**src/rtl/lfsr_multi_stage.sv**
```systemverilog
// Multi-step Fibonacci LFSR (x^32+x^22+x^2+x+1): loads a seed on start and
// shifts N_STEPS times, then publishes the final state on lfsr_out.
module lfsr_multi_stage #(
    parameter int N_STEPS = 32
) (
    input  logic        clk,
    input  logic        rst,
    input  logic [31:0] seed,
    input  logic        start,
    output logic [31:0] lfsr_out,
    output logic        busy
);

    typedef enum logic {
        IDLE = 1'b0,
        RUN  = 1'b1
    } state_t;

    localparam logic [5:0] LAST_STEP = 6'(N_STEPS - 1);

    state_t      state;
    logic [5:0]  counter;
    logic [31:0] current_state;
    logic        feedback;
    logic [31:0] shifted;

    assign feedback = current_state[31] ^ current_state[21] ^ current_state[1] ^ current_state[0];
    assign shifted  = {current_state[30:0], feedback};

    // Seed is captured only on the accepting edge, so later seed changes never reach a run.
    always_ff @(posedge clk or negedge rst) begin
        if (!rst) begin
            state         <= IDLE;
            busy          <= 1'b0;
            counter       <= 6'd0;
            current_state <= 32'h0000_0000;
            lfsr_out      <= 32'h0000_0000;
        end else begin
            case (state)
                IDLE: begin
                    if (start) begin
                        current_state <= seed;
                        counter       <= 6'd0;
                        busy          <= 1'b1;
                        state         <= RUN;
                    end
                end
                RUN: begin
                    current_state <= shifted;
                    if (counter == LAST_STEP) begin
                        lfsr_out <= shifted;
                        busy     <= 1'b0;
                        counter  <= 6'd0;
                        state    <= IDLE;
                    end else begin
                        counter <= counter + 6'd1;
                    end
                end
                default: begin
                    busy  <= 1'b0;
                    state <= IDLE;
                end
            endcase
        end
    end

endmodule

```
**config.mk**
```make
export PLATFORM = ihp-sg13g2
export DESIGN_NAME = lfsr_multi_stage
export DESIGN_NICKNAME = d
export VERILOG_FILES = /design/src/rtl/lfsr_multi_stage.sv
export SDC_FILE = /design/constraint.sdc
export NUM_CORES = 1
export LEC_CHECK = 0
export BUFFER_PORTS_ARGS = -buffer_cell sg13g2_buf_2
export CAP_MARGIN = 20
export CELL_PAD_IN_SITES_DETAIL_PLACEMENT = 1
export CELL_PAD_IN_SITES_GLOBAL_PLACEMENT = 2
export CORE_MARGIN = 30
export CORE_UTILIZATION = 41
export CTS_CLUSTER_SIZE = 5
export DETAILED_ROUTE_END_ITERATION = 12
export GPL_TIMING_DRIVEN = 0
export MAX_ROUTING_LAYER = Metal4
export PLACE_DENSITY_LB_ADDON = 0.2
export SLEW_MARGIN = 20
export SYNTH_ARGS = -nofsm -noshare
export SYNTH_HDL_FRONTEND = slang
export SYNTH_SLANG_ARGS = --single-unit
```
**constraint.sdc**
```tcl
create_clock -name clk -period 2.8 [get_ports clk]
set_input_delay 0.28 -clock clk [delete_from_list [all_inputs] [get_ports clk]]
set_output_delay 0.28 -clock clk [all_outputs]
set_load 0.01 [all_outputs]
```
==> results of run 1 <==
==> power breakdown <==
group	internal (W)	total [W]	switching [W]
logic	0.000427	0.000790	0.000363
clock network	0.000438	0.000715	0.000276
registers	0.00203	0.00223	0.000202
==> sequential cells by signal, summed over array words and instances, names as in the netlist <==
| name | count |
|---|---|
| counter | 6 |
| current_state | 32 |
| busy | 1 |
| lfsr_out | 32 |
| state | 1 |
==> through the flow <==
stage / instances / util / setup WS, ns
floorplan: 279 / - / 1.77
global placement: 345 / 0.461 / 1.35
detailed placement: 375 / 0.476 / 1.35
CTS: 400 / 0.508 / 1.34
global route: 400 / 0.508 / 1.20
finish: 400 / 0.508 / 1.35
==> cell usage after synthesis <==
master and number:
a21oi_1 32, and2_1 31, and3_1 1, buf_1 12, buf_16 3, buf_2 3
buf_8 1, dfrbpq_1 72, inv_1 3, mux2_1 30, mux2_2 4, nand2_1 34
nand3_1 6, nand4_1 1, nor3_2 1, o21ai_1 37, or2_2 1, xnor2_1 3
xor2_1 4
==> cells by family after synthesis <==
| family | after synthesis |
|---|---|
| buffers and inverters | 22 |
| and+or+nand+nor | 75 |
| DFF | 72 |
| xor gates and xnor gates | 7 |
| muxes | 34 |
| AOI/OAI and AO/OA | 69 |
==> layout make-up <==
type / count / share of cell area
sequential: 72 / 0.500
clock inverter: 8 / 0.00617
timing repair buffer: 96 / 0.116
inverter: 3 / 0.00231
buffer: 19 / 0.0388
clock buffer: 17 / 0.0556
multi-input combinational: 185 / 0.281
==> routing by layer <==
metal   vias up  wire length, µm  global-route usage
Metal3        0             5470              0.0858
Metal1     1242                -                   -
Metal4        0                0                   0
Metal5        -                0                   -
Metal2     1066             6670               0.131
==> worst paths after layout <==
path,from,to,depth (start not counted)
worst min register to register,counter[5],counter[5],1
worst min-delay path,seed[2],current_state[2],4
worst max register to register,counter[0],lfsr_out[29],6
max in group asynchronous,rst,lfsr_out[3],4
worst max-delay path,counter[0],lfsr_out[29],6
min in group asynchronous,rst,current_state[31],2
==> worst max-delay path: stages (launching register included) <==
cell      delay, ns
dfrbpq_1       0.25
nand4_1        0.28
nor3_2         0.16
buf_8          0.14
buf_16         0.08
buf_1          0.22
mux2_1         0.22
==> placed cells by master, fill, tap and decap left out <==
cell / count
a21oi_1: 32
and2_1: 31
and3_1: 1
buf_1: 42
buf_16: 3
buf_2: 69
buf_4: 1
buf_8: 17
dfrbpq_1: 72
inv_1: 11
mux2_1: 30
mux2_2: 4
nand2_1: 34
nand3_1: 6
nand4_1: 1
nor3_2: 1
o21ai_1: 37
or2_2: 1
xnor2_1: 3
xor2_1: 4
==> impl_metrics.yaml, run 1 <==
clock_tree:
  insertion_delay_ns: 0.33
  h-tree-depth: 4
  hold_buffers: 0
  cts.path.max_buffers: 2
  cts.repair_timing.setup_buffer_count: 0
  tritoncts_num_sinks: 72
  clk_transition_reported_paths_ns: 0.03
  cts_buffers: 17
  cts.repair.resized: 0
  root_buffer: "buf_4"
  cts_tree: "built"
detailed_routing:
  routed_via_density: 5.77
  vias: 2308
  drt_iter0_drc: 45
  finalWirelength_um: 12100
  drc: 0
  avgRoutedWirePerCell_um: 30.3
  dr.pass1.iters: 4
  antenna_left: 0
finish:
  drive_above_1_share: 0.240
  multiInputGateArea_mm2: 0.00198
  postLayoutCellArea_mm2: 0.00705
  antennaDiodeCount: 0
  area_delta_synth_final_pct: 21.6
  nets: 429
  seq_area_mm2: 0.00353
  nFillCells: 902
global_routing:
  grt_max_degree: 17
  grt_pass1_vias: 2716
  grt-ovfl-total: 0
  track_usage: 0.0735
  grt_pass1_wl_um: 18500
  antenna_found_initial: 0
yosys:
  ys_warn_count: 1
  syn_area_mm2: 0.00580
  yosys.area_share.simple: 0.109
  yosysTopAreaCell: "dfrbpq_1"
  postSynthAreaPerCell_um2: 20.8
  synth-xor-area-share: 0.0175
  synth.top_cell.area_share: 0.608
  synth_comb_area_leader: "simple AND/OR/NAND/NOR gates"
  synth_cell_types: 19
  yosys-mux-area-fraction: 0.108
  synth_seq_cells: 72
  synth_compound_area_frac: 0.108
  ys_seq_area_frac: 0.608
  synth_fp_nets: 314
  yosys-top-cells-area: "dfrbpq_1, mux2_1, o21ai_1, a21oi_1, and2_1"
  syn_inst: 279
place:
  placed_cell_area_mm2: 0.00662
  io_buffers: 66
  gp_congestion: 0.607
  dp_hpwl_um: 9690
sta:
  rsz0062_at_grt: "no"
  hold_violations: 0
  worstMarginPinSlew_ns: 0.254
  whs_ns: 0.190
  fmax_ghz: 0.687
  relSlewSlack: 0.899
  min_period_ns: 1.45
  finalSetupTns_ns: 0
  finClkSkew_ns: 0.00752
  final_max_slew_viol_count: 0
  setup_viol: 0
  drv_fanout: 1
  period_share: 0.520
pwr:
  power.leakage_nw: 441
  power_density_mw_per_mm2: 530
  ir_drop_mv: 6.35
  p_total_w: 0.00374
floorplan:
  core_region_area_mm2: 0.0139
  initial_core_util: 0.418
  die_h_um: 179
  row_count: 31
  io_pins: 68
  tap_cells: 0
  die-area_mm2: 0.0320
  die_x_um: 179
outcome:
  outcome: "complete, but fails checks"
  violations: "fanout limit"
hold_path:
  hp-class: "in2reg"
run:
  cap_viol_max_count: 0
setup_path:
  cp-end-kind: "register"
  cp-start-kind: "register"
  crit_type: "reg2reg"
  cp_data_required_time_ns: 3.01
  path_max_fanout: 8
  worstPathArrival_ns: 1.67
  worst-r2r-setup-slack_ns: 1.35
Note: power is estimated with default switching activity, not from simulation.
==> run 2: changes to the inputs <==
--- a/config.mk
+++ b/config.mk
@@ -10,7 +10,7 @@
 export CELL_PAD_IN_SITES_DETAIL_PLACEMENT = 1
 export CELL_PAD_IN_SITES_GLOBAL_PLACEMENT = 2
 export CORE_MARGIN = 30
-export CORE_UTILIZATION = 41
+export CORE_UTILIZATION = 38
 export CTS_CLUSTER_SIZE = 5
 export DETAILED_ROUTE_END_ITERATION = 12
 export GPL_TIMING_DRIVEN = 0
==> constraint.sdc (replaced) <==
create_clock -name clk -period 1.4 [get_ports clk]
set_input_delay 0.14 -clock clk [delete_from_list [all_inputs] [get_ports clk]]
set_output_delay 0.14 -clock clk [all_outputs]
set_load 0.01 [all_outputs]
==> impl_metrics.yaml, run 2 (synthesis gave the netlist of run 1 again) <==
floorplan:
  core_region_area_mm2: 0.0149
  die_x_um: 184
  die_h_um: 184
  row_count: 32
  die-area_mm2: 0.0337
  io_pins: 68
  initial_core_util: 0.390
  tap_cells: 0
setup_path:
  path_max_fanout: 8
  r2r_start: "state"
  cp-end-kind: "register"
  worstReg2RegEnd: "lfsr_out[23]"
  crit_type: "reg2reg"
  worst-r2r-setup-slack_ns: 0.13
  cp-start-kind: "register"
  cpPeakStageDelay_ns: 0.19
  r2r_cells: 8
  cp_common_cell: "buf_2"
  crit_buf_inv: 5
  cp_data_required_time_ns: 1.62
  cp_slowest_cell: "mux2_1"
  crit_chain: "buf_1 > buf_2 > nand2_1 > nor3_2 > buf_8 > buf_16 > buf_2 > mux2_1"
  worstPathArrival_ns: 1.49
  path_delay_family: "buffers and inverters"
pwr:
  pwr-share-comb: 0.211
  ir_drop_mv: 9.67
  power_frac_clock: 0.193
  power.leakage_nw: 505
  power_switching_w: 0.00171
  power_density_mw_per_mm2: 1060
  p_total_w: 0.00751
  seqPwrFrac: 0.596
  p_int_w: 0.00580
  power_switching_share: 0.228
sta:
  relSlewSlack: 0.905
  worstMarginPinSlew_ns: 0.239
  period_share: 0.909
  rsz0062_at_grt: "no"
  hold_violations: 0
  setup_viol: 0
  final_max_slew_viol_count: 0
  drv_fanout: 1
  finClkSkew_ns: 0.00494
  fmax_ghz: 0.785
  finalSetupTns_ns: 0
  min_period_ns: 1.27
place:
  gp_congestion: 0.642
  io_buffers: 66
  dp_cells: 374
  placed_cell_area_mm2: 0.00661
  dp_hpwl_um: 9900
outcome:
  violations: "fanout limit"
  outcome: "complete, but fails checks"
clock_tree:
  insertion_delay_ns: 0.33
  cts_buffers: 17
  root_buffer: "buf_4"
  hold_buffers: 0
  h-tree-depth: 4
  tritoncts_num_sinks: 72
  clk_transition_reported_paths_ns: 0.03
  cts_tree: "built"
  cts.path.max_buffers: 2
global_routing:
  grt_max_degree: 17
  grt-ovfl-total: 0
  grt_pass1_wl_um: 19000
  grt_pass1_vias: 2648
  track_usage: 0.0716
  antenna_found_initial: 0
detailed_routing:
  finalWirelength_um: 12500
  antenna_left: 0
  avgRoutedWirePerCell_um: 31.2
  vias: 2306
  drt_iter0_drc: 68
  drc: 0
  dr.pass1.iters: 4
  routed_via_density: 5.75
finish:
  nets: 430
  antennaDiodeCount: 0
  final_util: 0.476
  final_common_cell: "buf_2"
  area_delta_synth_final_pct: 21.9
  postLayoutCellArea_mm2: 0.00707
  reg_top3: "current_state x32, lfsr_out x32, counter x6"
  final_cells: 401
  nFillCells: 976
  final_cell_mix: "buf_2, dfrbpq_1, buf_1"
  drive_above_1_share: 0.252
hold_path:
  hp-class: "in2reg"
  min_path_cells: 4
  holdPathEnd: "current_state[16]"
  hp-start: "seed[16]"
run:
  cap_viol_max_count: 0
[run 2: cell types whose count changed in the layout (fill, tap and decap cells not counted), sizes merged]
cell / delta
buf: +1
[run 2: how the worst max path moves through the flow]
stage	startpoint	to	slack, ns	depth (start not counted)
2_1_floorplan	counter[0]	lfsr_out[22]	0.37	5
3_3_place_gp	rst	lfsr_out[7]	0.09	1
3_5_place_dp	state	lfsr_out[28]	-0.09	8
4_1_cts	state	lfsr_out[26]	0.01	8
5_1_grt	state	lfsr_out[26]	0.02	8
6_report	state	lfsr_out[23]	0.13	8
[run 2: metal layers]
layer | share of wire | track usage | routed length (µm) | vias up
Metal1 | - | - | - | 1247
Metal2 | 0.53 | 0.126 | 6690 | 1046
Metal4 | 0.0040 | 0 | 50 | 0
Metal3 | 0.46 | 0.0851 | 5780 | 13
Metal5 | 0 | - | 0 | -
[run 2: repair_timing]
action	4_1_cts	5_1_grt
endpoints found under the setup margin	22	22
gates resized for setup	3	1
setup buffers	0	2
pin swaps	0	1
[run 2: power by group through the flow]
| stage | clock network, W | logic [W] | registers (W) |
|---|---|---|---|
| after floorplan | 0 | 0.000905 | 0.00447 |
| after global placement | 0 | 0.00153 | 0.00450 |
| after detailed placement | 0 | 0.00162 | 0.00451 |
| after CTS | 0.00148 | 0.00163 | 0.00449 |
| after global routing | 0.00157 | 0.00178 | 0.00457 |
| final | 0.00145 | 0.00159 | 0.00447 |
[run 2: layout make-up]
class / count / area (µm²) / area share
Multi-Input combinational cell: 185 / 1980 / 0.281
Inverter: 3 / 16.3 / 0.00231
Clock inverter: 8 / 43.5 / 0.00616
Clock buffer: 17 / 392 / 0.0554
Buffer: 19 / 274 / 0.0387
Sequential cell: 72 / 3530 / 0.499
Timing Repair Buffer: 97 / 833 / 0.118
[run 2: per-stage QoR]
step	hold WS (ns)	worst slack (ns)
after floorplan	0.237	0.371
after global placement	0.280	0.0853
after detailed placement	0.286	-0.0899
after CTS	0.0438	0.0115
after global routing	0.0305	0.0172
final	0.0543	0.127
[run 2: worst register-to-register path, delay by kind of cell, from the launching register on]
kind	cells	stage delay (ns)
buf+inv	5	0.59
simple gates	2	0.20
mux	1	0.19
flops	1	0.17
==> run 3: changes to the inputs <==
--- a/config.mk
+++ b/config.mk
@@ -10,12 +10,13 @@
 export CELL_PAD_IN_SITES_DETAIL_PLACEMENT = 1
 export CELL_PAD_IN_SITES_GLOBAL_PLACEMENT = 2
 export CORE_MARGIN = 30
-export CORE_UTILIZATION = 38
+export CORE_UTILIZATION = 41
 export CTS_CLUSTER_SIZE = 5
 export DETAILED_ROUTE_END_ITERATION = 12
 export GPL_TIMING_DRIVEN = 0
 export MAX_ROUTING_LAYER = Metal4
 export PLACE_DENSITY_LB_ADDON = 0.2
+export RECOVER_POWER = 50
 export SLEW_MARGIN = 20
 export SYNTH_ARGS = -nofsm -noshare
 export SYNTH_HDL_FRONTEND = slang
==> constraint.sdc (replaced) <==
create_clock -name clk -period 1.5 [get_ports clk]
set_input_delay 0.15 -clock clk [delete_from_list [all_inputs] [get_ports clk]]
set_output_delay 0.15 -clock clk [all_outputs]
set_load 0.01 [all_outputs]
==> impl_metrics.yaml, run 3 (synthesis gave the netlist of run 1 again) <==
outcome:
  outcome: "complete, but fails checks"
  violations: "fanout limit"
floorplan:
  die-area_mm2: 0.0320
  initial_core_util: 0.418
  die_x_um: 179
  io_pins: 68
  tap_cells: 0
  die_h_um: 179
  row_count: 31
  core_region_area_mm2: 0.0139
place:
  io_buffers: 66
  dp_hpwl_um: 9690
  dp_cells: 375
  gp_congestion: 0.607
setup_path:
  cp_data_required_time_ns: 1.71
  cp-end-kind: "register"
  cp-start-kind: "register"
  crit_type: "reg2reg"
  path_max_fanout: 8
  worstPathArrival_ns: 1.51
finish:
  final_common_cell: "dfrbpq_1"
  area_delta_synth_final_pct: 21.4
  nets: 431
  drive_above_1_share: 0.206
  final_util: 0.507
  reg_top3: "current_state x32, lfsr_out x32, counter x6"
  antennaDiodeCount: 0
  final_cell_mix: "dfrbpq_1, buf_1, buf_2"
  final_cells: 402
sta:
  min_period_ns: 1.30
  final_max_slew_viol_count: 0
  period_share: 0.868
  finalSetupTns_ns: 0
  drv_fanout: 1
  fmax_ghz: 0.768
  rsz0062_at_grt: "no"
  finClkSkew_ns: 0.00864
  hold_violations: 0
  relSlewSlack: 0.906
  worstMarginPinSlew_ns: 0.235
  setup_viol: 0
hold_path:
  hp-class: "in2reg"
pwr:
  power_frac_clock: 0.193
  pwr-share-comb: 0.208
  p_int_w: 0.00537
  ir_drop_mv: 9.98
  power.leakage_nw: 442
  power_switching_share: 0.226
  seqPwrFrac: 0.599
  power_switching_w: 0.00157
  power_density_mw_per_mm2: 985
clock_tree:
  cts_buffers: 17
  root_buffer: "buf_4"
  hold_buffers: 0
  cts.path.max_buffers: 2
  h-tree-depth: 4
  cts_tree: "built"
  tritoncts_num_sinks: 72
  clk_transition_reported_paths_ns: 0.03
  insertion_delay_ns: 0.34
run:
  cap_viol_max_count: 0
global_routing:
  antenna_found_initial: 0
  grt_pass1_vias: 2716
  grt-ovfl-total: 0
  grt_pass1_wl_um: 18500
  track_usage: 0.0735
  grt_max_degree: 17
detailed_routing:
  dr.pass1.iters: 4
  antenna_left: 0
  vias: 2332
  finalWirelength_um: 12200
  routed_via_density: 5.80
  drt_iter0_drc: 42
  avgRoutedWirePerCell_um: 30.3
  drc: 0
==> run 3: metrics by stage <==
stage	setup slack (ns)	power [W]	area [µm²]	hold WS [ns]
final	0.198	0.00694	7050	0.0599
after global routing	0.0563	0.00731	7050	0.0357
after CTS	0.0362	0.00707	7050	0.0512
after detailed placement	0.0509	0.00572	6620	0.283
after global placement	0.182	0.00563	6400	0.282
after floorplan	0.471	0.00502	5800	0.247
==> run 3: layer usage <==
metal,up-vias,global-route usage,routed length [µm]
Metal4,0,0,38
Metal2,1082,0.131,6720
Metal1,1244,-,-
Metal3,6,0.0858,5430
Metal5,-,-,0
==> run 3: area by class of cell <==
class	instances	area, µm²
fill	899	6850
sequential	72	3530
multi-input combinational	185	1980
timing repair buffer	98	807
clock buffer	17	392
buffer	19	274
clock inverter	8	43.5
inverter	3	16.3
==> run 3: power groups by stage <==
| stage | registers [W] | logic (W) | clock network [W] |
|---|---|---|---|
| 6_report | 0.00416 | 0.00144 | 0.00134 |
| 5_1_grt | 0.00425 | 0.00163 | 0.00143 |
| 4_1_cts | 0.00419 | 0.00152 | 0.00136 |
| 3_5_place_dp | 0.00421 | 0.00151 | 0 |
| 3_3_place_gp | 0.00419 | 0.00143 | 0 |
| 2_1_floorplan | 0.00417 | 0.000845 | 0 |
==> run 3: path summary, 6_finish.rpt <==
check / slack [ns] / start / end / cells past startpoint
setup / recovery: 0.20 / state / lfsr_out[24] / 8
hold / removal: 0.06 / seed[2] / current_state[2] / 4
setup reg to reg: 0.20 / state / lfsr_out[24] / 8
hold reg to reg: 0.29 / counter[5] / counter[5] / 1
max in group asynchronous: 0.74 / rst / lfsr_out[4] / 4
min in group asynchronous: 0.19 / rst / current_state[31] / 2
==> run 3: critical path, stage by stage, from the launching register on <==
cell	delay, ns
dfrbpq_1	0.17
buf_1	0.09
buf_1	0.17
nand2_1	0.11
nor3_2	0.11
buf_8	0.13
buf_16	0.08
buf_2	0.14
mux2_1	0.19
==> run 3: repair_timing <==
item / CTS / global route
setup endpoints to repair: 0 / 22
gates resized for setup: 0 / 3
setup buffers: 0 / 2
